--- src/rtl/reorder_buffer_if.sv ---
// Bundle of the decoder, CDB, operand-lookup and commit signals around the reorder buffer.
// The ROB binds the slave modport; the surrounding pipeline binds the master modport.
interface reorder_buffer_if #(
  parameter int ROB_ID_W  = 4,
  parameter int REG_IDX_W = 5,
  parameter int DATA_W    = 32
);
  // Issue: an instruction is taken on a rising edge where rdy && ID_issue_valid && !ROB_full.
  // ROB_full is the inverted ready, so the decoder holds its instruction while it is high.
  // The CDBs and commit pulses carry no back-pressure.
  logic                 ID_issue_valid;
  logic                 ID_rd_valid;
  logic [REG_IDX_W-1:0] ID_rd;
  logic                 ID_is_store;
  logic                 ROB_full;
  logic [ROB_ID_W-1:0]  ROB_alloc_id;

  logic                 ALU_cdb_valid;
  logic [ROB_ID_W-1:0]  ALU_cdb_ROB_id;
  logic [DATA_W-1:0]    ALU_cdb_value;
  logic                 LSB_cdb_valid;
  logic [ROB_ID_W-1:0]  LSB_cdb_ROB_id;
  logic [DATA_W-1:0]    LSB_cdb_value;

  logic [ROB_ID_W-1:0]  Q1_ROB_id;
  logic [ROB_ID_W-1:0]  Q2_ROB_id;
  logic                 Q1_ready;
  logic                 Q2_ready;
  logic [DATA_W-1:0]    Q1_value;
  logic [DATA_W-1:0]    Q2_value;

  logic                 RF_commit_valid;
  logic [REG_IDX_W-1:0] RF_commit_rd;
  logic [DATA_W-1:0]    RF_commit_value;
  logic [ROB_ID_W-1:0]  RF_commit_ROB_id;
  logic                 LSB_store_commit;
  logic [ROB_ID_W-1:0]  LSB_store_ROB_id;

  // Occupancy, exported for observation only.
  logic [ROB_ID_W:0]    dbg_count;

  modport slave (
    input  ID_issue_valid, ID_rd_valid, ID_rd, ID_is_store,
    input  ALU_cdb_valid, ALU_cdb_ROB_id, ALU_cdb_value,
    input  LSB_cdb_valid, LSB_cdb_ROB_id, LSB_cdb_value,
    input  Q1_ROB_id, Q2_ROB_id,
    output ROB_full, ROB_alloc_id,
    output Q1_ready, Q2_ready, Q1_value, Q2_value,
    output RF_commit_valid, RF_commit_rd, RF_commit_value, RF_commit_ROB_id,
    output LSB_store_commit, LSB_store_ROB_id,
    output dbg_count
  );

  modport master (
    output ID_issue_valid, ID_rd_valid, ID_rd, ID_is_store,
    output ALU_cdb_valid, ALU_cdb_ROB_id, ALU_cdb_value,
    output LSB_cdb_valid, LSB_cdb_ROB_id, LSB_cdb_value,
    output Q1_ROB_id, Q2_ROB_id,
    input  ROB_full, ROB_alloc_id,
    input  Q1_ready, Q2_ready, Q1_value, Q2_value,
    input  RF_commit_valid, RF_commit_rd, RF_commit_value, RF_commit_ROB_id,
    input  LSB_store_commit, LSB_store_ROB_id,
    input  dbg_count
  );
endinterface

--- src/rtl/reorder_buffer.sv ---
// Circular in-order reorder buffer: allocates at tail, captures CDB results,
// serves operand lookups and retires one entry per cycle from head.
module reorder_buffer #(
  parameter int ROB_SIZE  = 16,
  parameter int ROB_ID_W  = 4,
  parameter int REG_IDX_W = 5,
  parameter int DATA_W    = 32
) (
  input  logic             clk,
  input  logic             rst,
  input  logic             rdy,
  reorder_buffer_if.slave  rob
);
  localparam int CNT_W = ROB_ID_W + 1;

  logic [ROB_SIZE-1:0]  busy_q;
  logic [ROB_SIZE-1:0]  ready_q;
  logic [ROB_SIZE-1:0]  rd_valid_q;
  logic [ROB_SIZE-1:0]  is_store_q;
  logic [REG_IDX_W-1:0] rd_q    [ROB_SIZE];
  logic [DATA_W-1:0]    value_q [ROB_SIZE];

  logic [ROB_ID_W-1:0]  head_q;
  logic [ROB_ID_W-1:0]  tail_q;
  logic [CNT_W-1:0]     count_q;

  logic                 rf_valid_q;
  logic [REG_IDX_W-1:0] rf_rd_q;
  logic [DATA_W-1:0]    rf_value_q;
  logic [ROB_ID_W-1:0]  rf_id_q;
  logic                 st_commit_q;
  logic [ROB_ID_W-1:0]  st_id_q;

  logic full;
  logic issue_fire;
  logic head_done;
  logic commit_fire;
  logic commit_to_rf;
  logic commit_store;
  logic same_cdb_id;
  logic alu_hit;
  logic lsb_hit;

  assign full         = (count_q == CNT_W'(ROB_SIZE));
  assign issue_fire   = rdy & rob.ID_issue_valid & ~full;

  // Retirement looks only at registered state: a result arriving this edge retires next edge.
  assign head_done    = busy_q[head_q] & ready_q[head_q];
  assign commit_fire  = rdy & head_done;
  assign commit_store = commit_fire & is_store_q[head_q];
  assign commit_to_rf = commit_fire & ~is_store_q[head_q] & rd_valid_q[head_q]
                        & (rd_q[head_q] != '0);

  // Results for entries that are not in flight are stale and dropped; ALU wins a tie.
  assign same_cdb_id  = rob.ALU_cdb_valid & (rob.ALU_cdb_ROB_id == rob.LSB_cdb_ROB_id);
  assign alu_hit      = rdy & rob.ALU_cdb_valid & busy_q[rob.ALU_cdb_ROB_id];
  assign lsb_hit      = rdy & rob.LSB_cdb_valid & busy_q[rob.LSB_cdb_ROB_id] & ~same_cdb_id;

  // Entry storage
  always_ff @(posedge clk or negedge rst) begin
    if (!rst) begin
      busy_q     <= '0;
      ready_q    <= '0;
      rd_valid_q <= '0;
      is_store_q <= '0;
      for (int i = 0; i < ROB_SIZE; i++) begin
        rd_q[i]    <= '0;
        value_q[i] <= '0;
      end
    end else begin
      if (lsb_hit) begin
        ready_q[rob.LSB_cdb_ROB_id] <= 1'b1;
        value_q[rob.LSB_cdb_ROB_id] <= rob.LSB_cdb_value;
      end
      if (alu_hit) begin
        ready_q[rob.ALU_cdb_ROB_id] <= 1'b1;
        value_q[rob.ALU_cdb_ROB_id] <= rob.ALU_cdb_value;
      end
      if (commit_fire) begin
        busy_q[head_q] <= 1'b0;
      end
      // Tail is never busy when issue fires, so it cannot collide with a CDB write or a commit.
      if (issue_fire) begin
        busy_q[tail_q]     <= 1'b1;
        ready_q[tail_q]    <= 1'b0;
        rd_valid_q[tail_q] <= rob.ID_rd_valid;
        rd_q[tail_q]       <= rob.ID_rd;
        is_store_q[tail_q] <= rob.ID_is_store;
      end
    end
  end

  // Pointers and occupancy
  always_ff @(posedge clk or negedge rst) begin
    if (!rst) begin
      head_q  <= '0;
      tail_q  <= '0;
      count_q <= '0;
    end else begin
      if (commit_fire) begin
        head_q <= head_q + ROB_ID_W'(1);
      end
      if (issue_fire) begin
        tail_q <= tail_q + ROB_ID_W'(1);
      end
      case ({issue_fire, commit_fire})
        2'b10:   count_q <= count_q + CNT_W'(1);
        2'b01:   count_q <= count_q - CNT_W'(1);
        default: count_q <= count_q;
      endcase
    end
  end

  // Commit pulses: registered, high only in the cycle after the retiring edge.
  always_ff @(posedge clk or negedge rst) begin
    if (!rst) begin
      rf_valid_q  <= 1'b0;
      rf_rd_q     <= '0;
      rf_value_q  <= '0;
      rf_id_q     <= '0;
      st_commit_q <= 1'b0;
      st_id_q     <= '0;
    end else begin
      rf_valid_q  <= commit_to_rf;
      st_commit_q <= commit_store;
      if (commit_to_rf) begin
        rf_rd_q    <= rd_q[head_q];
        rf_value_q <= value_q[head_q];
        rf_id_q    <= head_q;
      end
      if (commit_store) begin
        st_id_q <= head_q;
      end
    end
  end

  assign rob.ROB_full         = full;
  assign rob.ROB_alloc_id     = tail_q;
  assign rob.dbg_count        = count_q;

  assign rob.Q1_ready         = busy_q[rob.Q1_ROB_id] & ready_q[rob.Q1_ROB_id];
  assign rob.Q2_ready         = busy_q[rob.Q2_ROB_id] & ready_q[rob.Q2_ROB_id];
  assign rob.Q1_value         = value_q[rob.Q1_ROB_id];
  assign rob.Q2_value         = value_q[rob.Q2_ROB_id];

  assign rob.RF_commit_valid  = rf_valid_q;
  assign rob.RF_commit_rd     = rf_rd_q;
  assign rob.RF_commit_value  = rf_value_q;
  assign rob.RF_commit_ROB_id = rf_id_q;
  assign rob.LSB_store_commit = st_commit_q;
  assign rob.LSB_store_ROB_id = st_id_q;
endmodule

--- src/flat_wrapper.sv ---
// flat-port wrapper written by rule: the top's interface ports become plain ports
module reorder_buffer_flat 
#(
  parameter int ROB_SIZE  = 16,
  parameter int ROB_ID_W  = 4,
  parameter int REG_IDX_W = 5,
  parameter int DATA_W    = 32
)
  (clk, rst, rdy, rob_ID_issue_valid, rob_ID_rd_valid, rob_ID_rd, rob_ID_is_store, rob_ALU_cdb_valid, rob_ALU_cdb_ROB_id, rob_ALU_cdb_value, rob_LSB_cdb_valid, rob_LSB_cdb_ROB_id, rob_LSB_cdb_value, rob_Q1_ROB_id, rob_Q2_ROB_id, rob_ROB_full, rob_ROB_alloc_id, rob_Q1_ready, rob_Q2_ready, rob_Q1_value, rob_Q2_value, rob_RF_commit_valid, rob_RF_commit_rd, rob_RF_commit_value, rob_RF_commit_ROB_id, rob_LSB_store_commit, rob_LSB_store_ROB_id, rob_dbg_count);
  reorder_buffer_if #(.ROB_ID_W(ROB_ID_W), .REG_IDX_W(REG_IDX_W), .DATA_W(DATA_W)) rob_i ();
  input  logic clk;
  input  logic rst;
  input  logic rdy;
  input wire logic [$bits(rob_i.ID_issue_valid)-1:0] rob_ID_issue_valid;
  input wire logic [$bits(rob_i.ID_rd_valid)-1:0] rob_ID_rd_valid;
  input wire logic [$bits(rob_i.ID_rd)-1:0] rob_ID_rd;
  input wire logic [$bits(rob_i.ID_is_store)-1:0] rob_ID_is_store;
  input wire logic [$bits(rob_i.ALU_cdb_valid)-1:0] rob_ALU_cdb_valid;
  input wire logic [$bits(rob_i.ALU_cdb_ROB_id)-1:0] rob_ALU_cdb_ROB_id;
  input wire logic [$bits(rob_i.ALU_cdb_value)-1:0] rob_ALU_cdb_value;
  input wire logic [$bits(rob_i.LSB_cdb_valid)-1:0] rob_LSB_cdb_valid;
  input wire logic [$bits(rob_i.LSB_cdb_ROB_id)-1:0] rob_LSB_cdb_ROB_id;
  input wire logic [$bits(rob_i.LSB_cdb_value)-1:0] rob_LSB_cdb_value;
  input wire logic [$bits(rob_i.Q1_ROB_id)-1:0] rob_Q1_ROB_id;
  input wire logic [$bits(rob_i.Q2_ROB_id)-1:0] rob_Q2_ROB_id;
  output wire logic [$bits(rob_i.ROB_full)-1:0] rob_ROB_full;
  output wire logic [$bits(rob_i.ROB_alloc_id)-1:0] rob_ROB_alloc_id;
  output wire logic [$bits(rob_i.Q1_ready)-1:0] rob_Q1_ready;
  output wire logic [$bits(rob_i.Q2_ready)-1:0] rob_Q2_ready;
  output wire logic [$bits(rob_i.Q1_value)-1:0] rob_Q1_value;
  output wire logic [$bits(rob_i.Q2_value)-1:0] rob_Q2_value;
  output wire logic [$bits(rob_i.RF_commit_valid)-1:0] rob_RF_commit_valid;
  output wire logic [$bits(rob_i.RF_commit_rd)-1:0] rob_RF_commit_rd;
  output wire logic [$bits(rob_i.RF_commit_value)-1:0] rob_RF_commit_value;
  output wire logic [$bits(rob_i.RF_commit_ROB_id)-1:0] rob_RF_commit_ROB_id;
  output wire logic [$bits(rob_i.LSB_store_commit)-1:0] rob_LSB_store_commit;
  output wire logic [$bits(rob_i.LSB_store_ROB_id)-1:0] rob_LSB_store_ROB_id;
  output wire logic [$bits(rob_i.dbg_count)-1:0] rob_dbg_count;
  assign rob_i.ID_issue_valid = rob_ID_issue_valid;
  assign rob_i.ID_rd_valid = rob_ID_rd_valid;
  assign rob_i.ID_rd = rob_ID_rd;
  assign rob_i.ID_is_store = rob_ID_is_store;
  assign rob_i.ALU_cdb_valid = rob_ALU_cdb_valid;
  assign rob_i.ALU_cdb_ROB_id = rob_ALU_cdb_ROB_id;
  assign rob_i.ALU_cdb_value = rob_ALU_cdb_value;
  assign rob_i.LSB_cdb_valid = rob_LSB_cdb_valid;
  assign rob_i.LSB_cdb_ROB_id = rob_LSB_cdb_ROB_id;
  assign rob_i.LSB_cdb_value = rob_LSB_cdb_value;
  assign rob_i.Q1_ROB_id = rob_Q1_ROB_id;
  assign rob_i.Q2_ROB_id = rob_Q2_ROB_id;
  assign rob_ROB_full = rob_i.ROB_full;
  assign rob_ROB_alloc_id = rob_i.ROB_alloc_id;
  assign rob_Q1_ready = rob_i.Q1_ready;
  assign rob_Q2_ready = rob_i.Q2_ready;
  assign rob_Q1_value = rob_i.Q1_value;
  assign rob_Q2_value = rob_i.Q2_value;
  assign rob_RF_commit_valid = rob_i.RF_commit_valid;
  assign rob_RF_commit_rd = rob_i.RF_commit_rd;
  assign rob_RF_commit_value = rob_i.RF_commit_value;
  assign rob_RF_commit_ROB_id = rob_i.RF_commit_ROB_id;
  assign rob_LSB_store_commit = rob_i.LSB_store_commit;
  assign rob_LSB_store_ROB_id = rob_i.LSB_store_ROB_id;
  assign rob_dbg_count = rob_i.dbg_count;
  reorder_buffer #(.ROB_SIZE(ROB_SIZE), .ROB_ID_W(ROB_ID_W), .REG_IDX_W(REG_IDX_W), .DATA_W(DATA_W)) u_core (.clk(clk), .rst(rst), .rdy(rdy), .rob(rob_i));
endmodule
--- config.mk ---
export PLATFORM = asap7
export DESIGN_NAME = reorder_buffer_flat
export DESIGN_NICKNAME = d
export VERILOG_FILES = /design/src/rtl/reorder_buffer_if.sv /design/src/rtl/reorder_buffer.sv /design/src/flat_wrapper.sv
export SDC_FILE = /design/constraint.sdc
export NUM_CORES = 2
export LEC_CHECK = 0
export BUFFER_PORTS_ARGS = -buffer_cell BUFx2_ASAP7_75t_R
export CORE_ASPECT_RATIO = 1.5
export CORE_MARGIN = 2
export CORE_UTILIZATION = 39
export CORNER = TC
export CTS_CLUSTER_SIZE = 30
export DETAILED_ROUTE_END_ITERATION = 16
export PLACE_DENSITY = 0.68
export SLEW_MARGIN = 40
export SYNTH_ARGS = -nofsm -noshare
export SYNTH_HDL_FRONTEND = slang
export SYNTH_SLANG_ARGS = --single-unit
--- constraint.sdc ---
# times in ps, capacitances in fF
create_clock -name clk -period 680 [get_ports clk]
set_input_delay 0 -clock clk [delete_from_list [all_inputs] [get_ports clk]]
set_output_delay 0 -clock clk [all_outputs]
set_load 2 [all_outputs]
* Word level (Yosys, flattened, before mapping)
Index checks and enable logic that the tools add are counted.
** Word-level totals
- Register bits :: 716
- Input port bits :: 93
- Output and inout port bits :: 123
- Logic and storage cells :: 172
** Cells by class
- $add $sub $neg :: 4
- Order comparisons :: 19
- Equal/unequal tests :: 4
- Multiplexer cells :: 59
- Bitwise logic cells :: 32
- Reductions and logical operators :: 9
** Operators with widths (number)
- 512-bit bitwise mux :: 2
- 512-bit two-way mux :: 2
- 32-bit binary-select mux with 4-bit select :: 3
- 32-bit demux with 4-bit select :: 2
- 32-bit two-way mux :: 8
- 80-bit bitwise mux :: 1
- 16-bit two-way mux :: 5
- 16-bit OR :: 3
- 1-bit binary-select mux with 4-bit select :: 10
- 16-bit bitwise AND :: 2
- 16-bit bitwise mux :: 2
- 16-bit inverter :: 2
- 5-bit >= comparator (second input constant) :: 6
- 4-bit by 5-bit < comparator with 1-bit output (second input constant) :: 6
- 4-bit inverter with 5-bit output :: 6
- 5-bit binary-select mux with 4-bit select :: 1
- 5-bit demux with 4-bit select :: 1
- 1-bit bitwise AND :: 16
- 1-bit demux with 4-bit select :: 4
- 4-bit by 1-bit >= comparator with 1-bit output (second input constant) :: 4
- 5-bit by 1-bit < comparator with 1-bit output (second input constant) :: 3
- 5-bit two-way mux :: 3
- 1-bit two-way mux :: 14
- 5-bit case mux with 2 select lines :: 1
- other kinds (11) :: 20

* Depth between registers and ports, before layout
- Depth in word-level cells :: 10
- Mapped depth :: 15
- Mapped depth without buffers :: 12

* Worst setup path before layout
No wires, ideal clock.
- Path kind :: flip-flop to flip-flop
- Start point :: reg u_core.head_q[1]
- End point :: reg u_core.count_q[3], in the netlist u_core.rob.dbg_count[3]
- Library setup time :: 8.6 ps
- Data arrival time :: 457.8 ps
- Data required time :: 671.4 ps
- Path slack :: 213.6 ps
- Stages on the path, launching flop included :: 15
- Path buffers :: 4
- Clock period less this slack :: 466.4 ps
- Cell sequence :: DFFASRHQNx1 BUFx12f BUFx12f BUFx6f OA211x2 OA33x2 OA211x2 BUFx3 AND2x2 FAx1 INVx1 FAx1 AND3x1 AO21x1 XNOR2x2
** Between the ends
- Longest elaborated chain between the ends :: 6
- Elaborated cells on any way between the ends :: 10
- Those cells by class :: eq/ne (2); mux (5); bitwise (2); reduce/logical (1)
** RTL lines
- start: declaration :: RTL line reorder_buffer.sv:23 : logic [ROB_ID_W-1:0] head_q;
- start signal: assignment :: RTL line reorder_buffer.sv:101 : head_q <= head_q + ROB_ID_W'(1);
- 1-bit binary-select mux with 4-bit select :: RTL line reorder_buffer.sv:48 : assign head_done = busy_q[head_q] & ready_q[head_q];
- 1-bit two-way mux (implied by the code) :: RTL line reorder_buffer.sv:48
- 1-bit bitwise AND * :: RTL line reorder_buffer.sv:48
- 1-bit bitwise AND * :: RTL line reorder_buffer.sv:49 : assign commit_fire = rdy & head_done;
- 2-bit by 1-bit equality test with 1-bit output or 2-bit equality test (tied branches) :: RTL line reorder_buffer.sv:106 : case ({issue_fire, commit_fire})
- 5-bit case mux with 2 select lines or 2-bit nonzero test (tied branches)
- end signal: assignment :: RTL line reorder_buffer.sv:107 : 2'b10: count_q <= count_q + CNT_W'(1);
- end signal: assignment :: RTL line reorder_buffer.sv:108 : 2'b01: count_q <= count_q - CNT_W'(1);
- end signal: assignment :: RTL line reorder_buffer.sv:109 : default: count_q <= count_q;
- end: declaration :: RTL line reorder_buffer.sv:25 : logic [CNT_W-1:0] count_q;
Mark *: on every way between the ends. The rest lies on a longest branch, timed or not. The select of a mux whose other input is x is not followed.
A chain may end at the register's enable or synchronous reset.

* Worst setup path in the final report
- Start point :: reg u_core.head_q[1]
- End point :: reg u_core.rf_value_q[13], in the netlist u_core.rob.RF_commit_value[13]
** Between the ends
- Longest elaborated chain between the ends :: 7
- Elaborated cells on any way between the ends :: 22
- Those cells by class :: mux (14); bitwise (7); reduce/logical (1)
** RTL lines
- 1-bit binary-select mux with 4-bit select :: RTL line reorder_buffer.sv:48
- 1-bit two-way mux (implied by the code) :: RTL line reorder_buffer.sv:48
- 1-bit bitwise AND :: RTL line reorder_buffer.sv:48
- 1-bit bitwise AND :: RTL line reorder_buffer.sv:49
- 1-bit bitwise AND (2 in a row) :: RTL line reorder_buffer.sv:51 : assign commit_to_rf = commit_fire & ~is_store_q[head_q] & rd_valid_q[head_q]
- 1-bit bitwise AND :: RTL line reorder_buffer.sv:52 : & (rd_q[head_q] != '0);
- end signal: assignment :: RTL line reorder_buffer.sv:128 : rf_value_q <= value_q[head_q];
- end: declaration :: RTL line reorder_buffer.sv:29 : logic [DATA_W-1:0] rf_value_q;
Several ways; a longest one is shown, not always the timed one. The select of a mux whose other input is x is not followed.

==> results.ini <==
[sta]
fin_crit_ps=588.2
setup_viol=0
fin_tns_setup_ps=0
slew_headroom_pct=23.35
fmaxAchievable_mhz=1700
rsz0062_at_grt=no
worstMarginPinSlew_ps=245.3
report.final.slew_viol_count=0
finClkSkew_ps=12.92
hold_viol_final=0
period_share_pct=86.51

[logic_synthesis]
synthAdderAreaFrac_pct=0.05416
yosysTopAreaCell=DFFASRHQNx1
yosys.area_share.simple_pct=18.82
synth_area_leaders=DFFASRHQNx1 (36%), OA211x2 (13%), AO21x1 (11%)
netlist.area_leader.share_pct=36.01
synthCells=6036
synthFlopType=DFFASRHQNx1
ys_seq_elements=716
synth_comb_area_leader=compound AO/OA/AOI/OAI gates
synth_xor_area_share_pct=0.2786
synth_compound_area_share_pct=34.85
syn_area_um2=753.7
synth_cell_types=39
ys_warn_count=1
synthArstFlopShare_pct=100.0
ys_seq_area_share_pct=36.01
syn_area_per_cell_um2=0.1249

[setup_path]
crit_path_start_kind=register
path_depth=10
crit_buf_inv=2
crit_required_ps=751
cp_slowest_stage_delay_ps=109
path_max_fanout=62
path_cells=BUFx10 -> NAND2x1 -> OA211x2 -> OA21x2 -> OA211x2 -> OA211x2 -> AND2x4 -> NAND2x2 -> BUFx3 -> OA21x2
cp_top_family=compound AO/OA/AOI/OAI gates
setup.worst_path.end_class=register
reg2reg_depth=10
cp_common_cell=OA211x2
cp_slowest_cell=DFFASRHQNx1
cp.arrival_ps=659
path_class=reg2reg

[clocking]
cts-root-buf=BUFx16f
clkTransAtPathRegs_ps=23
cts_tree=done
numCtsBuffers=41
post-cts-setup-buffers=0
clk_latency_ps=96
clk_path_buf_depth=3
cts_max_level=2
cts.sink_count=716

[global_route]
grt_max_degree=131
use_m3_pct=31.36
use_m2_pct=30.32
grt_first_pass_wirelength_um=41520
grt_overflow=0
grt_usage_pct=15.22
grtUsagem4_pct=6.096
grt_busiest_layer=M3
grt_pass1_vias=58695

[floorplanning]
num_io_pins=216
die_y_um=57.84
die_width_um=39.89
rows=198
start_util_pct=39.38
coreArea_um2=1914
die_area_um2=2308

[cells_and_area]
stdcell_area_um2=845.1
most-common-layout-cells=AO21x1 (943), OA211x2 (823), NAND2x1 (789), DFFASRHQNx1 (716), TIEHIx1 (716)
layout_commonest_cell=AO21x1
n_antenna_cell=0
fin_nets=6988
layout-drive-gt1-share_pct=28.31
seq_area_um2=271.4
syn_to_final_growth_pct=12.12
multi_input_area_um2=407.1
fillCellCount=9608

[placement]
gp_congestion=0.6240
io_buffers=215
dpl_cell_area_um2=785.7
dp_hpwl_um=18990

[routing]
first_iter_violations=2951
dr.pass1.iters=8
postRouteAntennaNets=0
wl_per_cell_um=4.144
wl_um=30750
via_per_inst=9.567
vias=70989
drc=0

[power_and_ir_drop]
fin_total_pwr_mw=7.365
power_density_nw_per_um2=8715
vdd_drop_max_mv=3.847
p_leak_nw=607.0

[worst_hold_path]
hp-class=in2async

[outcome]
status=complete, no violations

[run]
cap_violations=0

[where the power goes]
| group | switching (mW) | internal [mW] | leakage [nW] | total [mW] |
|---|---|---|---|---|
| registers | 0.521 | 1.89 | 124 | 2.42 |
| logic | 1.87 | 1.92 | 449 | 3.78 |
| clock network | 0.497 | 0.669 | 34.4 | 1.17 |
[cells in the mapped netlist (20+ instances only)]
master and count:
OR3x1 243, AOI21x1 54, INVx1 559, NAND2x1 789, BUFx3 45, OA21x2 177
AND3x1 82, NOR2x1 394, AO21x1 944, AO221x1 120, DFFASRHQNx1 716, OR2x2 20
AND2x2 52, OA211x2 823, BUFx2 592, AO32x1 332
[cells by family after synthesis]
group,after synthesis
compound gates,2475
xor+xnor,13
fa+ha+maj,2
buf+inv,1221
flops,716
other cells,1
simple gates,1608
[through the flow]
step	setup WS, ps	utilization, %	hold slack (ps)	cells
floorplan	213.6	-	-21.16	6751
global placement	122.0	40.73	8.098	6934
detailed placement	115.9	41.05	7.833	6957
CTS	108.0	43.59	0.2275	7391
global route	85.69	44.15	5.610	7420
finish	91.76	44.15	7.390	7420
[area by class of cell]
| class | count | area share (%) |
|---|---|---|
| inverter | 562 | 2.947 |
| clock buffer | 54 | 2.343 |
| tie | 716 | 3.706 |
| timing repair buffer | 758 | 8.716 |
| multi-input combinational | 4098 | 48.17 |
| sequential | 716 | 32.12 |
| tap | 496 | 1.712 |
| clock inverter | 20 | 0.2847 |
[repair_timing]
item,CTS,global route
hold endpoints to repair,904,10
hold buffers,360,1
setup endpoints to repair,0,0
[routing by layer]
layer / wire (um) / vias to the layer above
M3: 14900 / 9014
M4: 6029 / 1301
M7: 25 / -
M1: - / 22529
M6: 44 / 10
M5: 2242 / 45
M2: 7508 / 38090
[worst paths after layout]
check	from	endpoint	slack [ps]
setup reg to reg	u_core.head_q[1]$_DFFE_PN0P_	u_core.rob.RF_commit_value[13]$_DFFE_PN0P_	92
setup / recovery	u_core.head_q[1]$_DFFE_PN0P_	u_core.rob.RF_commit_value[13]$_DFFE_PN0P_	92
max in group asynchronous	rst	u_core.value_q[463]$_DFF_PN0_	446
min in group clk	rob_ALU_cdb_value[29]	u_core.value_q[125]$_DFF_PN0_	12
hold reg to reg	u_core.ready_q[14]$_DFF_PN0_	u_core.ready_q[14]$_DFF_PN0_	67
hold / removal	rst	u_core.value_q[119]$_DFF_PN0_	7
[sequential cells by signal, summed over array words and instances (netlist names)]
register / count
u_core.rob.RF_commit_valid: 1
u_core.rob.dbg_count: 5
u_core.rob.RF_commit_ROB_id: 4
u_core.head_q: 4
u_core.value_q: 512
u_core.is_store_q: 16
u_core.rd_q: 80
u_core.ready_q: 16
u_core.rob.RF_commit_value: 32
u_core.rob.LSB_store_commit: 1
u_core.rob.ROB_alloc_id: 4
u_core.rob.LSB_store_ROB_id: 4
u_core.busy_q: 16
u_core.rob.RF_commit_rd: 5
u_core.rd_valid_q: 16
[worst min-delay path, delay by kind of cell]
family	cells	cell delay [ps]
buffers and inverters	7	127
Power figures use the tool's default switching activity.
